File: src/rtl/mem_squash_pkg.sv
// Shared types and helpers for the squash-aware memory port controller.
package mem_squash_pkg;

    // Drop FSM state; the state is fully encoded by drop_cnt != 0.
    typedef enum logic {
        STATE_PASS = 1'b0,
        STATE_DROP = 1'b1
    } state_e;

    // Width needed to hold a count in 0..max.
    function automatic int cnt_width(input int max);
        return $clog2(max + 1);
    endfunction

endpackage

File: src/rtl/mem_squash_ctrl_updown_counter.sv
// Up/down counter with a load path and asynchronous active-low clear.
// load has priority; simultaneous inc and dec cancel out.
module updown_counter #(
    parameter int W = 3
) (
    input  logic         clk,
    input  logic         rst_n,
    input  logic         inc_i,
    input  logic         dec_i,
    input  logic         load_i,
    input  logic [W-1:0] load_val_i,
    output logic [W-1:0] cnt_o
);

    logic [W-1:0] cnt_q, cnt_d;

    // Next count: load wins, otherwise net increment/decrement.
    always_comb begin
        cnt_d = cnt_q;
        if (load_i)
            cnt_d = load_val_i;
        else if (inc_i && !dec_i)
            cnt_d = cnt_q + W'(1);
        else if (dec_i && !inc_i)
            cnt_d = cnt_q - W'(1);
    end

    // Count register, cleared asynchronously.
    always_ff @(posedge clk or negedge rst_n) begin
        if (!rst_n)
            cnt_q <= '0;
        else
            cnt_q <= cnt_d;
    end

    assign cnt_o = cnt_q;

endmodule

File: src/rtl/mem_squash_ctrl.sv
// Outstanding-request tracker between a pipeline stage and an in-order
// memory port. Throttles at p_max_inflight and, on squash, silently
// consumes the responses of every request issued before the squash cycle.
module mem_squash_ctrl
    import mem_squash_pkg::*;
#(
    parameter int p_req_nbits    = 77,
    parameter int p_resp_nbits   = 47,
    parameter int p_max_inflight = 4
) (
    input  logic                    clk,
    input  logic                    reset,
    input  logic                    squash,
    input  logic [p_req_nbits-1:0]  ireq_msg,
    input  logic                    ireq_val,
    output logic                    ireq_rdy,
    output logic [p_req_nbits-1:0]  oreq_msg,
    output logic                    oreq_val,
    input  logic                    oreq_rdy,
    input  logic [p_resp_nbits-1:0] iresp_msg,
    input  logic                    iresp_val,
    output logic                    iresp_rdy,
    output logic [p_resp_nbits-1:0] oresp_msg,
    output logic                    oresp_val,
    input  logic                    oresp_rdy,
    output logic [$clog2(p_max_inflight+1)-1:0] inflight,
    output logic                    dropping
);

    localparam int W = cnt_width(p_max_inflight);

    logic [W-1:0] cnt_q, drop_cnt_q, cnt_after_resp;
    logic         not_full, drop_now, req_go, resp_go, resp_dec;
    state_e       state;

    // Drop state is derived straight from the drop counter.
    always_comb begin
        state = STATE_PASS;
        if (drop_cnt_q != '0)
            state = STATE_DROP;
    end

    // Handshake gating; everything is forced quiet while reset is held.
    always_comb begin
        not_full  = cnt_q < W'(p_max_inflight);
        drop_now  = squash || (state == STATE_DROP);
        oreq_val  = reset && ireq_val && not_full;
        ireq_rdy  = reset && oreq_rdy && not_full;
        oresp_val = reset && iresp_val && !drop_now;
        iresp_rdy = reset && (drop_now ? 1'b1 : oresp_rdy);
        req_go    = oreq_val && oreq_rdy;
        resp_go   = iresp_val && iresp_rdy;
        // A response with nothing outstanding must not wrap the counter.
        resp_dec       = resp_go && (cnt_q != '0);
        cnt_after_resp = cnt_q - W'(resp_dec);
    end

    assign oreq_msg  = ireq_msg;
    assign oresp_msg = iresp_msg;
    assign inflight  = cnt_q;
    assign dropping  = (state == STATE_DROP);

    updown_counter #(.W(W)) u_cnt (
        .clk        (clk),
        .rst_n      (reset),
        .inc_i      (req_go),
        .dec_i      (resp_dec),
        .load_i     (1'b0),
        .load_val_i ('0),
        .cnt_o      (cnt_q)
    );

    // On squash, mark every older request (already-marked ones included);
    // the squash-cycle request is younger and is not counted.
    updown_counter #(.W(W)) u_drop_cnt (
        .clk        (clk),
        .rst_n      (reset),
        .inc_i      (1'b0),
        .dec_i      (resp_go && (state == STATE_DROP)),
        .load_i     (squash),
        .load_val_i (cnt_after_resp),
        .cnt_o      (drop_cnt_q)
    );

    // A response with no outstanding request breaks the memory contract.
    a_no_underflow: assert property (@(posedge clk) disable iff (!reset)
        !(iresp_val && (cnt_q == '0)));

endmodule

File: config.mk
export PLATFORM = asap7
export DESIGN_NAME = mem_squash_ctrl
export DESIGN_NICKNAME = d
export VERILOG_FILES = /design/src/rtl/mem_squash_pkg.sv /design/src/rtl/mem_squash_ctrl_updown_counter.sv /design/src/rtl/mem_squash_ctrl.sv
export SDC_FILE = /design/constraint.sdc
export NUM_CORES = 1
export LEC_CHECK = 0
export ABC_AREA = 1
export BUFFER_PORTS_ARGS = -buffer_cell BUFx2_ASAP7_75t_R
export CORE_AREA = 0.5 0.5 8.6 8.8
export CORNER = TC
export DETAILED_ROUTE_END_ITERATION = 8
export DIE_AREA = 0 0 9.1 9.3
export PLACE_DENSITY = 0.79
export SLEW_MARGIN = 40
export SYNTH_ARGS = -nofsm -noshare
export SYNTH_HDL_FRONTEND = slang
export SYNTH_SLANG_ARGS = --single-unit
File: constraint.sdc
# times in ps, capacitances in fF
create_clock -name clk -period 495 [get_ports clk]
set_clock_uncertainty 20 [all_clocks]
set_input_delay 24.75 -clock clk [delete_from_list [all_inputs] [get_ports clk]]
set_output_delay 24.75 -clock clk [all_outputs]
set_load 0.5 [all_outputs]
==> results.py, run 1 <==
metrics = {
    "outcome": {
        "status": "completed",
    },
    "drt": {
        "num_vias": 802,
        "routedWlPerCell_um": 2.05,
        "drt-vias-per-instance": 5.61,
        "route.detailed.drc": 0,
        "ant_nets": 0,
        "drtIter0Drc": 6,
        "drt_first_pass_iters": 2,
        "wl_um": 293,
    },
    "placement": {
        "numPortBuffers": 14,
        "placed_area_um2": 10.8,
        "dp_hpwl_um": 236,
        "dp_cells": 138,
        "gp_congestion": 0.493,
    },
    "cells_and_area": {
        "stdcell_area_um2": 11.1,
        "area_delta_synth_final_pct": -34.3,
        "antenna_cells": 0,
        "multi_input_area_um2": 4.96,
        "nets": 217,
        "fin_cells": 143,
        "fill_cells": 301,
        "seq_area_um2": 2.27,
        "drive_gt1_frac": 0.422,
    },
    "critical_path": {
        "end_kind": "flop",
        "cp.required_ps": 495,
        "crit_path_cell_trace": "NAND3x1 > NOR3x1 > OAI21x1 > FAx1 > INVx1 > AOI21x1 > XOR2x2",
        "r2r_cells": 7,
        "cp-start-kind": "flop",
        "crit_path_top_delay_cell": "DFFASRHQNx1",
        "cp_max_fo": 4,
        "max_stage_delay_ps": 78,
        "arrival_ps": 282,
        "critical_path_class": "flop to flop",
    },
    "floorplanning": {
        "die_h_um": 9.30,
        "die_area_um2": 84.6,
        "initial_core_util": 0.260,
        "coreArea_um2": 65.2,
        "ios": 263,
        "die_w_um": 9.10,
        "fp-row-count": 30,
    },
    "power": {
        "p_total_mw": 0.109,
        "vdd.ir_drop.worst_mv": 1.21,
        "power_density_nw_per_um2": 9830,
        "p_leak_nw": 6.60,
    },
    "timing": {
        "hold_viol": 0,
        "post-route-min-period_ps": 282,
        "max_freq_mhz": 3550,
        "relSlewSlack": 0.820,
        "finalCritPeriodShare": 0.569,
        "setup_violations": 0,
        "finalSetupTns_ps": 0,
        "grt_setup_unrepaired": "no",
        "hold_slack_ps": 7.09,
        "worst_pin_slew_ps": 57.4,
        "final_max_slew_viol_count": 0,
    },
    "clock_network": {
        "cts_buffers": 3,
        "cts.clk_slew.worst_paths_ps": 13,
        "htreeDepth": 1,
        "cts-root-buf": "BUFx2",
        "cts_max_path_buffers": 2,
        "insertion_delay_ps": 36,
        "cts_sinks": 6,
        "cts_tree": "built",
        "ctsResizeCount": 0,
    },
    "global_routing": {
        "grt_pass1_wl_um": 408,
        "overflow": 0,
        "grt_pass1_vias": 811,
        "grt_max_degree": 8,
        "grtUsageTotal": 0.0420,
    },
    "synth": {
        "synth_cell_types": 24,
        "synth-seq-cells": 6,
        "yosysWarningCount": 1,
        "netlist_area_um2": 16.9,
        "ys_seq_area_frac": 0.134,
        "syn_avg_cell_area_um2": 0.0921,
        "synth_cells": 184,
    },
    "job": {
        "cap_violations": 0,
    },
    "min_path": {
        "min_path_type": "primary input to asynchronous set/reset pin",
    },
}
==> per-layer routing <==
metal / wire (um) / vias to the layer above / global-route usage
M5: 71 / 60 / 0.0571
M6: 33 / 0 / 0.0578
M2: 68 / 292 / 0.0591
M7: 0 / - / 0
M4: 45 / 167 / 0.0212
M3: 75 / 61 / 0.0477
M1: - / 222 / -
==> cell usage after synthesis <==
library cell | n | area [um2]
OAI21x1 | 7 | 0.816
XOR2x1 | 1 | 0.175
XOR2x2 | 3 | 0.481
AOI21x1 | 4 | 0.467
INVx2 | 2 | 0.117
OR3x1 | 1 | 0.0875
FAx1 | 1 | 0.204
TIEHIx1 | 1 | 0.0437
OR2x2 | 1 | 0.0875
NAND2x1 | 6 | 0.525
AND2x4 | 1 | 0.146
INVx1 | 9 | 0.394
DFFASRHQNx1 | 6 | 2.27
BUFx2 | 124 | 9.04
NOR3x2 | 1 | 0.292
NOR2x1 | 4 | 0.350
AND2x2 | 3 | 0.262
AND3x1 | 1 | 0.0875
AND3x4 | 1 | 0.204
BUFx4f | 1 | 0.117
OA21x2 | 3 | 0.306
NAND3x1 | 1 | 0.160
NOR3x1 | 1 | 0.160
NAND2x2 | 1 | 0.146
==> cell families (layout without fill, tap and decap cells) <==
| group | after synthesis | in the layout | share of synthesized area |
|---|---|---|---|
| buffers and inverters | 136 | 30 | 0.571 |
| and+or+nand+nor | 22 | 22 | 0.148 |
| adders and majority gates | 1 | 1 | 0.0120 |
| xor gates and xnor gates | 4 | 4 | 0.0387 |
| other | 1 | 6 | 0.00258 |
| AOI/OAI and AO/OA | 14 | 14 | 0.0938 |
| DFF | 6 | 6 | 0.134 |
==> state kept, by name (all words and copies together), names as in the netlist <==
signal and count:
u_cnt.cnt_o 3, u_drop_cnt.cnt_o 3
==> area by class of cell <==
class | instances | area share
well taps | 60 | 0.157
tie cells | 6 | 0.0236
clock buffers | 3 | 0.0196
repair buffers | 16 | 0.105
multi-input cells | 41 | 0.445
flip-flops and latches | 6 | 0.204
inverters | 11 | 0.0458
==> what timing repair did <==
item,4_1_cts,5_1_grt
setup buffers,0,0
endpoints found under the hold margin,6,0
hold buffers,2,0
==> cells in the final DEF (no fill, tap or decap), types with 2 or more instances in the layout <==
master / n
XOR2x2: 3
INVx1: 9
TIEHIx1: 6
NOR2x1: 4
NAND2x1: 6
AOI21x1: 4
BUFx2: 19
DFFASRHQNx1: 6
OAI21x1: 7
OA21x2: 3
INVx2: 2
AND2x2: 3
==> worst max-delay path, delay by kind of cell, from the launching register on <==
kind,cells,cell delay (ps)
compound gates,2,38
xor+xnor,1,35
fa+ha+maj,1,24
buf+inv,1,16
flops,1,78
simple gates,2,54
==> worst paths after layout <==
kind / start / to / slack, ps
max reg2reg: u_drop_cnt.cnt_o[1] / u_cnt.cnt_o[2] / 213
max: u_drop_cnt.cnt_o[1] / u_cnt.cnt_o[2] / 213
min: reset / u_drop_cnt.cnt_o[1] / 7
min reg2reg: u_cnt.cnt_o[0] / u_cnt.cnt_o[0] / 54
min in group clk: squash / u_drop_cnt.cnt_o[2] / 7
max in group asynchronous: reset / u_cnt.cnt_o[0] / 430
==> stage by stage <==
step            util  worst slack, ps
5_1_grt        0.171              203
3_5_place_dp   0.165              214
6_report       0.171              213
4_1_cts        0.171              212
3_3_place_gp   0.165              218
2_1_floorplan      -              225
==> report_power, final <==
part	switching, mW	internal, mW	leakage, nW
clock	0.00506	0.00614	0.205
combinational	0.0330	0.0283	5.33
sequential	0.0115	0.0254	1.06
No activity file was read; power rests on OpenSTA's default activity.
==> run 2, diff against run 1 <==
- ABC_AREA: 1 -> 0
- CORE_AREA: 0.5 0.5 8.6 8.8 -> 0.5 0.5 8.7 8.9
- DIE_AREA: 0 0 9.1 9.3 -> 0 0 9.2 9.4
- PLACE_DENSITY: 0.79 -> 0.77
- clock period: 495 -> 290 ps (I/O delays scaled with it)
==> run 2 against run 1 <==
Compared with the run above:
- the run now ends with negative setup slack unresolved
- via count increased by 17%
- sequential cell count is the same
- setup slack worse by 230 ps
- final cell count up 12%
- die area rose by 2.2%
- critical endpoint is now u_cnt.cnt_o[1]
==> results.py, run 2 <==
metrics = {
    "drt": {
        "ant_nets": 0,
        "drt_first_pass_iters": 2,
        "routedWlPerCell_um": 1.83,
        "drt-vias-per-instance": 5.86,
        "route.detailed.drc": 0,
        "m3WireLength_um": 90,
        "num_vias": 937,
        "dr_wl_m4_um": 30,
        "drtIter0Drc": 7,
        "wl_um": 292,
        "m2_length_um": 65,
    },
    "critical_path": {
        "cp.required_ps": 289,
        "r2r_setup_slack_ps": -19,
        "cp_max_fo": 4,
        "cp-start-kind": "flop",
        "r2r_cells": 8,
        "r2r-end": "u_cnt.cnt_o[1]",
        "critical_path_class": "flop to flop",
        "rr_startpoint": "u_cnt.cnt_o[2]",
        "arrival_ps": 309,
        "end_kind": "flop",
    },
    "timing": {
        "grt_setup_unrepaired": "yes",
        "final_max_slew_viol_count": 0,
        "relSlewSlack": 0.861,
        "worst_pin_slew_ps": 44.6,
        "hold_viol": 0,
        "max_freq_mhz": 3230,
        "hold_slack_ps": 4.17,
        "finalCritPeriodShare": 1.07,
        "setup_violations": 1,
        "fin_ws_ps": -19.4,
        "post-route-min-period_ps": 309,
        "finalSetupTns_ps": -19.4,
    },
    "cells_and_area": {
        "antenna_cells": 0,
        "stdcell_area_um2": 12.7,
        "final_cell_mix": "BUFx3, BUFx2, DFFASRHQNx1, TIEHIx1",
        "area_delta_synth_final_pct": -25.0,
        "final_util": 0.192,
        "drive_gt1_frac": 0.580,
        "fill_cells": 293,
        "nets": 234,
        "layout_commonest_cell": "BUFx3",
    },
    "global_routing": {
        "grt_pass1_wl_um": 418,
        "overflow": 0,
        "grtUsageTotal": 0.0401,
        "grt_pass1_vias": 926,
        "grt_max_degree": 11,
    },
    "placement": {
        "numPortBuffers": 14,
        "placed_area_um2": 12.1,
        "gp_congestion": 0.477,
        "dp_hpwl_um": 234,
    },
    "power": {
        "power_density_nw_per_um2": 16100,
        "vdd.ir_drop.worst_mv": 2.32,
        "p_leak_nw": 9.58,
        "p_total_mw": 0.205,
    },
    "job": {
        "cap_violations": 0,
    },
    "clock_network": {
        "cts.clk_slew.worst_paths_ps": 13,
        "cts_tree": "built",
        "htreeDepth": 1,
        "cts_sinks": 6,
        "cts_max_path_buffers": 2,
        "cts-root-buf": "BUFx2",
        "insertion_delay_ps": 36,
        "cts_buffers": 3,
    },
    "synth": {
        "synthTopCellsByCount": "BUFx2, INVx1, DFFASRHQNx1, AND3x1, OR3x1",
        "synthFlopType": "DFFASRHQNx1",
        "synth-seq-cells": 6,
        "synth_top_area_cell": "BUFx2",
        "synth.area.top_cells": "BUFx2, DFFASRHQNx1, NAND3x1, AND4x2, AND3x1",
        "yosysWarningCount": 1,
        "synth_cells": 183,
        "ys_seq_area_frac": 0.134,
        "synth_cell_types": 26,
        "synth_top_area_frac": 0.534,
        "synth.most_common_cell": "BUFx2",
        "syn_avg_cell_area_um2": 0.0926,
        "async_flop_share": 1.00,
        "netlist_area_um2": 16.9,
    },
    "floorplanning": {
        "coreArea_um2": 66.0,
        "initial_core_util": 0.257,
        "die_w_um": 9.20,
        "die_h_um": 9.40,
        "ios": 263,
        "fp-row-count": 30,
        "die_area_um2": 86.5,
    },
    "outcome": {
        "status": "finished with violations",
        "failed_checks": "negative setup slack",
    },
    "min_path": {
        "min_path_type": "primary input to asynchronous set/reset pin",
    },
}
## run 2: cell types whose count changed in the layout (fill, tap and decap cells not counted), moves of 2 or more
cell	change
OR3x1	+4
XNOR2x2	+2
AO21x1	+3
NAND2x1	-6
AND4x2	+4
XOR2x2	-3
NOR2x1	-3
BUFx3	+20
NAND3x1	+2
INVx1	-4
OAI21x1	-5
AND3x1	+4
OA21x2	-2
## run 2: final cells by class
class                   instances  area [um2]  share of cell area
flip-flops and latches          6        2.27               0.179
well taps                      60        1.75               0.138
clock buffers                   3       0.219              0.0172
repair buffers                 36        2.92               0.229
inverters                       7       0.335              0.0264
tie cells                       6       0.262              0.0206
multi-input cells              42        4.96               0.390
## run 2: worst max-delay path: stages (launching register included)
cell and delay (ps):
DFFASRHQNx1 70, AND4x2 45, INVx2 10, OR2x6 26
FAx1 44, BUFx3 26, INVx2 7, OR3x1 14
AND4x2 31
## run 2: worst max-delay path by stage
stage | end | depth (start not counted) | startpoint | slack [ps]
6_report | u_cnt.cnt_o[1] | 8 | u_cnt.cnt_o[2] | -19
5_1_grt | u_cnt.cnt_o[1] | 8 | u_cnt.cnt_o[2] | -30
4_1_cts | u_cnt.cnt_o[1] | 8 | u_cnt.cnt_o[2] | -21
3_5_place_dp | u_cnt.cnt_o[1] | 8 | u_cnt.cnt_o[2] | -29
3_3_place_gp | u_cnt.cnt_o[1] | 8 | u_cnt.cnt_o[2] | -23
2_1_floorplan | u_cnt.cnt_o[1] | 8 | u_drop_cnt.cnt_o[1] | -68
## run 2: what timing repair did
action / 4_1_cts / 5_1_grt
endpoints found under the setup margin: 1 / 1
hold buffers: 2 / 0
pin swaps: 2 / 0
gates resized for setup: 2 / 0
setup buffers: 2 / 0
endpoints found under the hold margin: 6 / 0
## run 2: kinds of logic (layout without fill, tap and decap cells)
kind of cell	Yosys count	in the layout	synth area share
adder cells (fa/ha/maj)	1	1	0.0120
other	1	6	0.00258
XOR/XNOR	2	2	0.0189
AO/OA/AOI/OAI	10	10	0.0628
AND/OR/NAND/NOR	29	29	0.195
buffers and inverters	134	46	0.574
flip-flops	6	6	0.134
## run 2: stage by stage
stage / worst slack (ps) / instances
final: -19.4 / 160
after global routing: -29.7 / 160
after CTS: -20.9 / 160
after detailed placement: -29.3 / 153
after global placement: -22.9 / 153
after floorplan: -68.4 / 188
## run 2: routing by layer
layer | GRT usage | share of wire
M7 | 0 | 0
M3 | 0.0534 | 0.31
M5 | 0.0457 | 0.23
M4 | 0.0159 | 0.10
M6 | 0.0635 | 0.13
M2 | 0.0540 | 0.22
## run 2: power by group
| group | switching, mW | internal (mW) | leakage [nW] |
|---|---|---|---|
| sequential | 0.0125 | 0.0412 | 1.10 |
| combinational | 0.0584 | 0.0744 | 8.28 |
| clock | 0.00825 | 0.0105 | 0.205 |
| total | 0.0791 | 0.126 | 9.58 |
==> run 3, diff against run 2 <==
- CTS_BUF_LIST: default -> BUFx4_ASAP7_75t_R BUFx8_ASAP7_75t_R BUFx16f_ASAP7_75t_R
==> run 3 against run 2 <==
Compared with the run above:
- the run still ends with negative setup slack unresolved
- non-clock buffer count increased by 3
- global-route usage about the same
- register-to-register slack is essentially flat
- final cell count grew 1.9%
- clock power up 43%
- via count increased by 2.9%
- utilization increased by 0.46 points
- combinational power about the same
- sequential share of layout area fell by 0.42 points
- largest cell class unchanged
==> results.py, run 3 (same netlist as run 2, synthesis figures left out) <==
metrics = {
    "placement": {
        "placed_area_um2": 12.1,
        "numPortBuffers": 14,
        "dp_hpwl_um": 234,
        "gp_congestion": 0.477,
        "dp_cells": 153,
    },
    "power": {
        "p_leak_nw": 9.94,
        "combPwrFrac": 0.625,
        "intPower_mw": 0.135,
        "vdd.ir_drop.worst_mv": 2.78,
        "power_switching_mw": 0.0796,
        "clkPwrFrac": 0.124,
        "switching_share": 0.372,
        "seqPwrFrac": 0.251,
        "power_density_nw_per_um2": 16500,
    },
    "critical_path": {
        "arrival_ps": 317,
        "max_stage_delay_ps": 69,
        "end_kind": "flop",
        "cp-start-kind": "flop",
        "critical_path_class": "flop to flop",
        "crit_path_cell_trace": "AND4x2 > INVx2 > OR2x6 > FAx1 > BUFx3 > INVx2 > OR3x1 > AND4x2",
        "crit_path_top_delay_cell": "DFFASRHQNx1",
        "cp_max_fo": 4,
        "r2r_cells": 8,
        "cp.required_ps": 298,
    },
    "timing": {
        "hold_slack_ps": 9.01,
        "fin_ws_ps": -19.1,
        "max_freq_mhz": 3230,
        "finalCritPeriodShare": 1.07,
        "finalSetupTns_ps": -19.1,
        "worst_pin_slew_ps": 44.6,
        "setup_violations": 1,
        "hold_viol": 0,
        "grt_setup_unrepaired": "yes",
        "post-route-min-period_ps": 309,
        "final_max_slew_viol_count": 0,
        "relSlewSlack": 0.861,
    },
    "clock_network": {
        "cts_max_path_buffers": 2,
        "cts_sinks": 6,
        "insertion_delay_ps": 45,
        "htreeDepth": 1,
        "cts.clk_slew.worst_paths_ps": 11,
        "cts-root-buf": "BUFx4",
        "cts_buffers": 3,
        "cts_tree": "built",
    },
    "drt": {
        "route.detailed.drc": 0,
        "routedWlPerCell_um": 1.80,
        "drt_first_pass_iters": 2,
        "wl_um": 294,
        "num_vias": 964,
        "drtIter0Drc": 3,
        "drt-vias-per-instance": 5.91,
        "ant_nets": 0,
    },
    "global_routing": {
        "grtUsageTotal": 0.0404,
        "grt_pass1_vias": 944,
        "grt_max_degree": 11,
        "grt_pass1_wl_um": 423,
        "overflow": 0,
    },
    "floorplanning": {
        "coreArea_um2": 66.0,
        "die_area_um2": 86.5,
        "ios": 263,
        "fp-row-count": 30,
        "die_h_um": 9.40,
        "initial_core_util": 0.257,
        "die_w_um": 9.20,
    },
    "min_path": {
        "min_path_cells": 0,
        "min_path_type": "primary input to output port",
    },
    "cells_and_area": {
        "drive_gt1_frac": 0.592,
        "stdcell_area_um2": 13.0,
        "final_util": 0.197,
        "final_cell_mix": "BUFx3, BUFx2, DFFASRHQNx1, TIEHIx1",
        "antenna_cells": 0,
        "seq_area_um2": 2.27,
        "layout_commonest_cell": "BUFx3",
        "fill_cells": 294,
        "nets": 237,
        "fin_cells": 163,
        "multi_input_area_um2": 4.96,
        "area_delta_synth_final_pct": -23.2,
    },
    "outcome": {
        "failed_checks": "negative setup slack",
        "status": "finished with violations",
    },
    "job": {
        "cap_violations": 0,
    },
}
-- run 3: power groups by stage --
stage	registers (mW)	logic, mW	clock network [mW]
2_1_floorplan	0.0571	0.106	0
3_3_place_gp	0.0540	0.129	0
3_5_place_dp	0.0546	0.130	0
4_1_cts	0.0540	0.135	0.0270
5_1_grt	0.0546	0.140	0.0284
6_report	0.0537	0.134	0.0267
-- run 3: what timing repair did --
action | in CTS | in global routing
resized for setup | 2 | 0
endpoints found under the hold margin | 7 | 0
hold buffers | 5 | 0
pin swaps | 2 | 0
setup endpoints to repair | 1 | 1
cloned | 0 | 0
setup buffers | 2 | 0
-- run 3: layout make-up --
| class | instances | share of cell area |
|---|---|---|
| multi-input combinational | 42 | 0.381 |
| tap | 60 | 0.134 |
| sequential | 6 | 0.175 |
| inverter | 7 | 0.0258 |
| timing repair buffer | 39 | 0.241 |
| clock buffer | 3 | 0.0235 |
| tie | 6 | 0.0202 |
-- run 3: metal layers --
metal / routed length [um] / up-vias / global-route usage
M7: 0 / - / 0
M6: 37 / 6 / 0.0635
M5: 68 / 78 / 0.0457
M4: 30 / 175 / 0.0159
M3: 91 / 44 / 0.0553
M2: 66 / 378 / 0.0536
M1: - / 283 / -
-- run 3: metrics by stage --
step / power (mW) / worst slack (ps)
floorplan: 0.163 / -68.4
global placement: 0.183 / -22.9
detailed placement: 0.185 / -29.3
CTS: 0.216 / -20.5
global route: 0.223 / -29.3
finish: 0.214 / -19.1
-- run 3: final timing paths --
check / from / endpoint / slack [ps]
max: u_cnt.cnt_o[2] / u_cnt.cnt_o[1] / -19
min: iresp_msg[11] / oresp_msg[11] / 9
max reg2reg: u_cnt.cnt_o[2] / u_cnt.cnt_o[1] / -19
min reg2reg: u_cnt.cnt_o[2] / u_drop_cnt.cnt_o[2] / 61
max in group asynchronous: reset / u_cnt.cnt_o[0] / 204
min in group asynchronous: reset / u_drop_cnt.cnt_o[2] / 13
-- run 3: worst max-delay path: cells and delay by family, from the launching register on --
kind | cells | cell delay [ps]
and+or+nand+nor | 4 | 116
DFF | 1 | 69
adders and majority gates | 1 | 44
buffers and inverters | 3 | 43
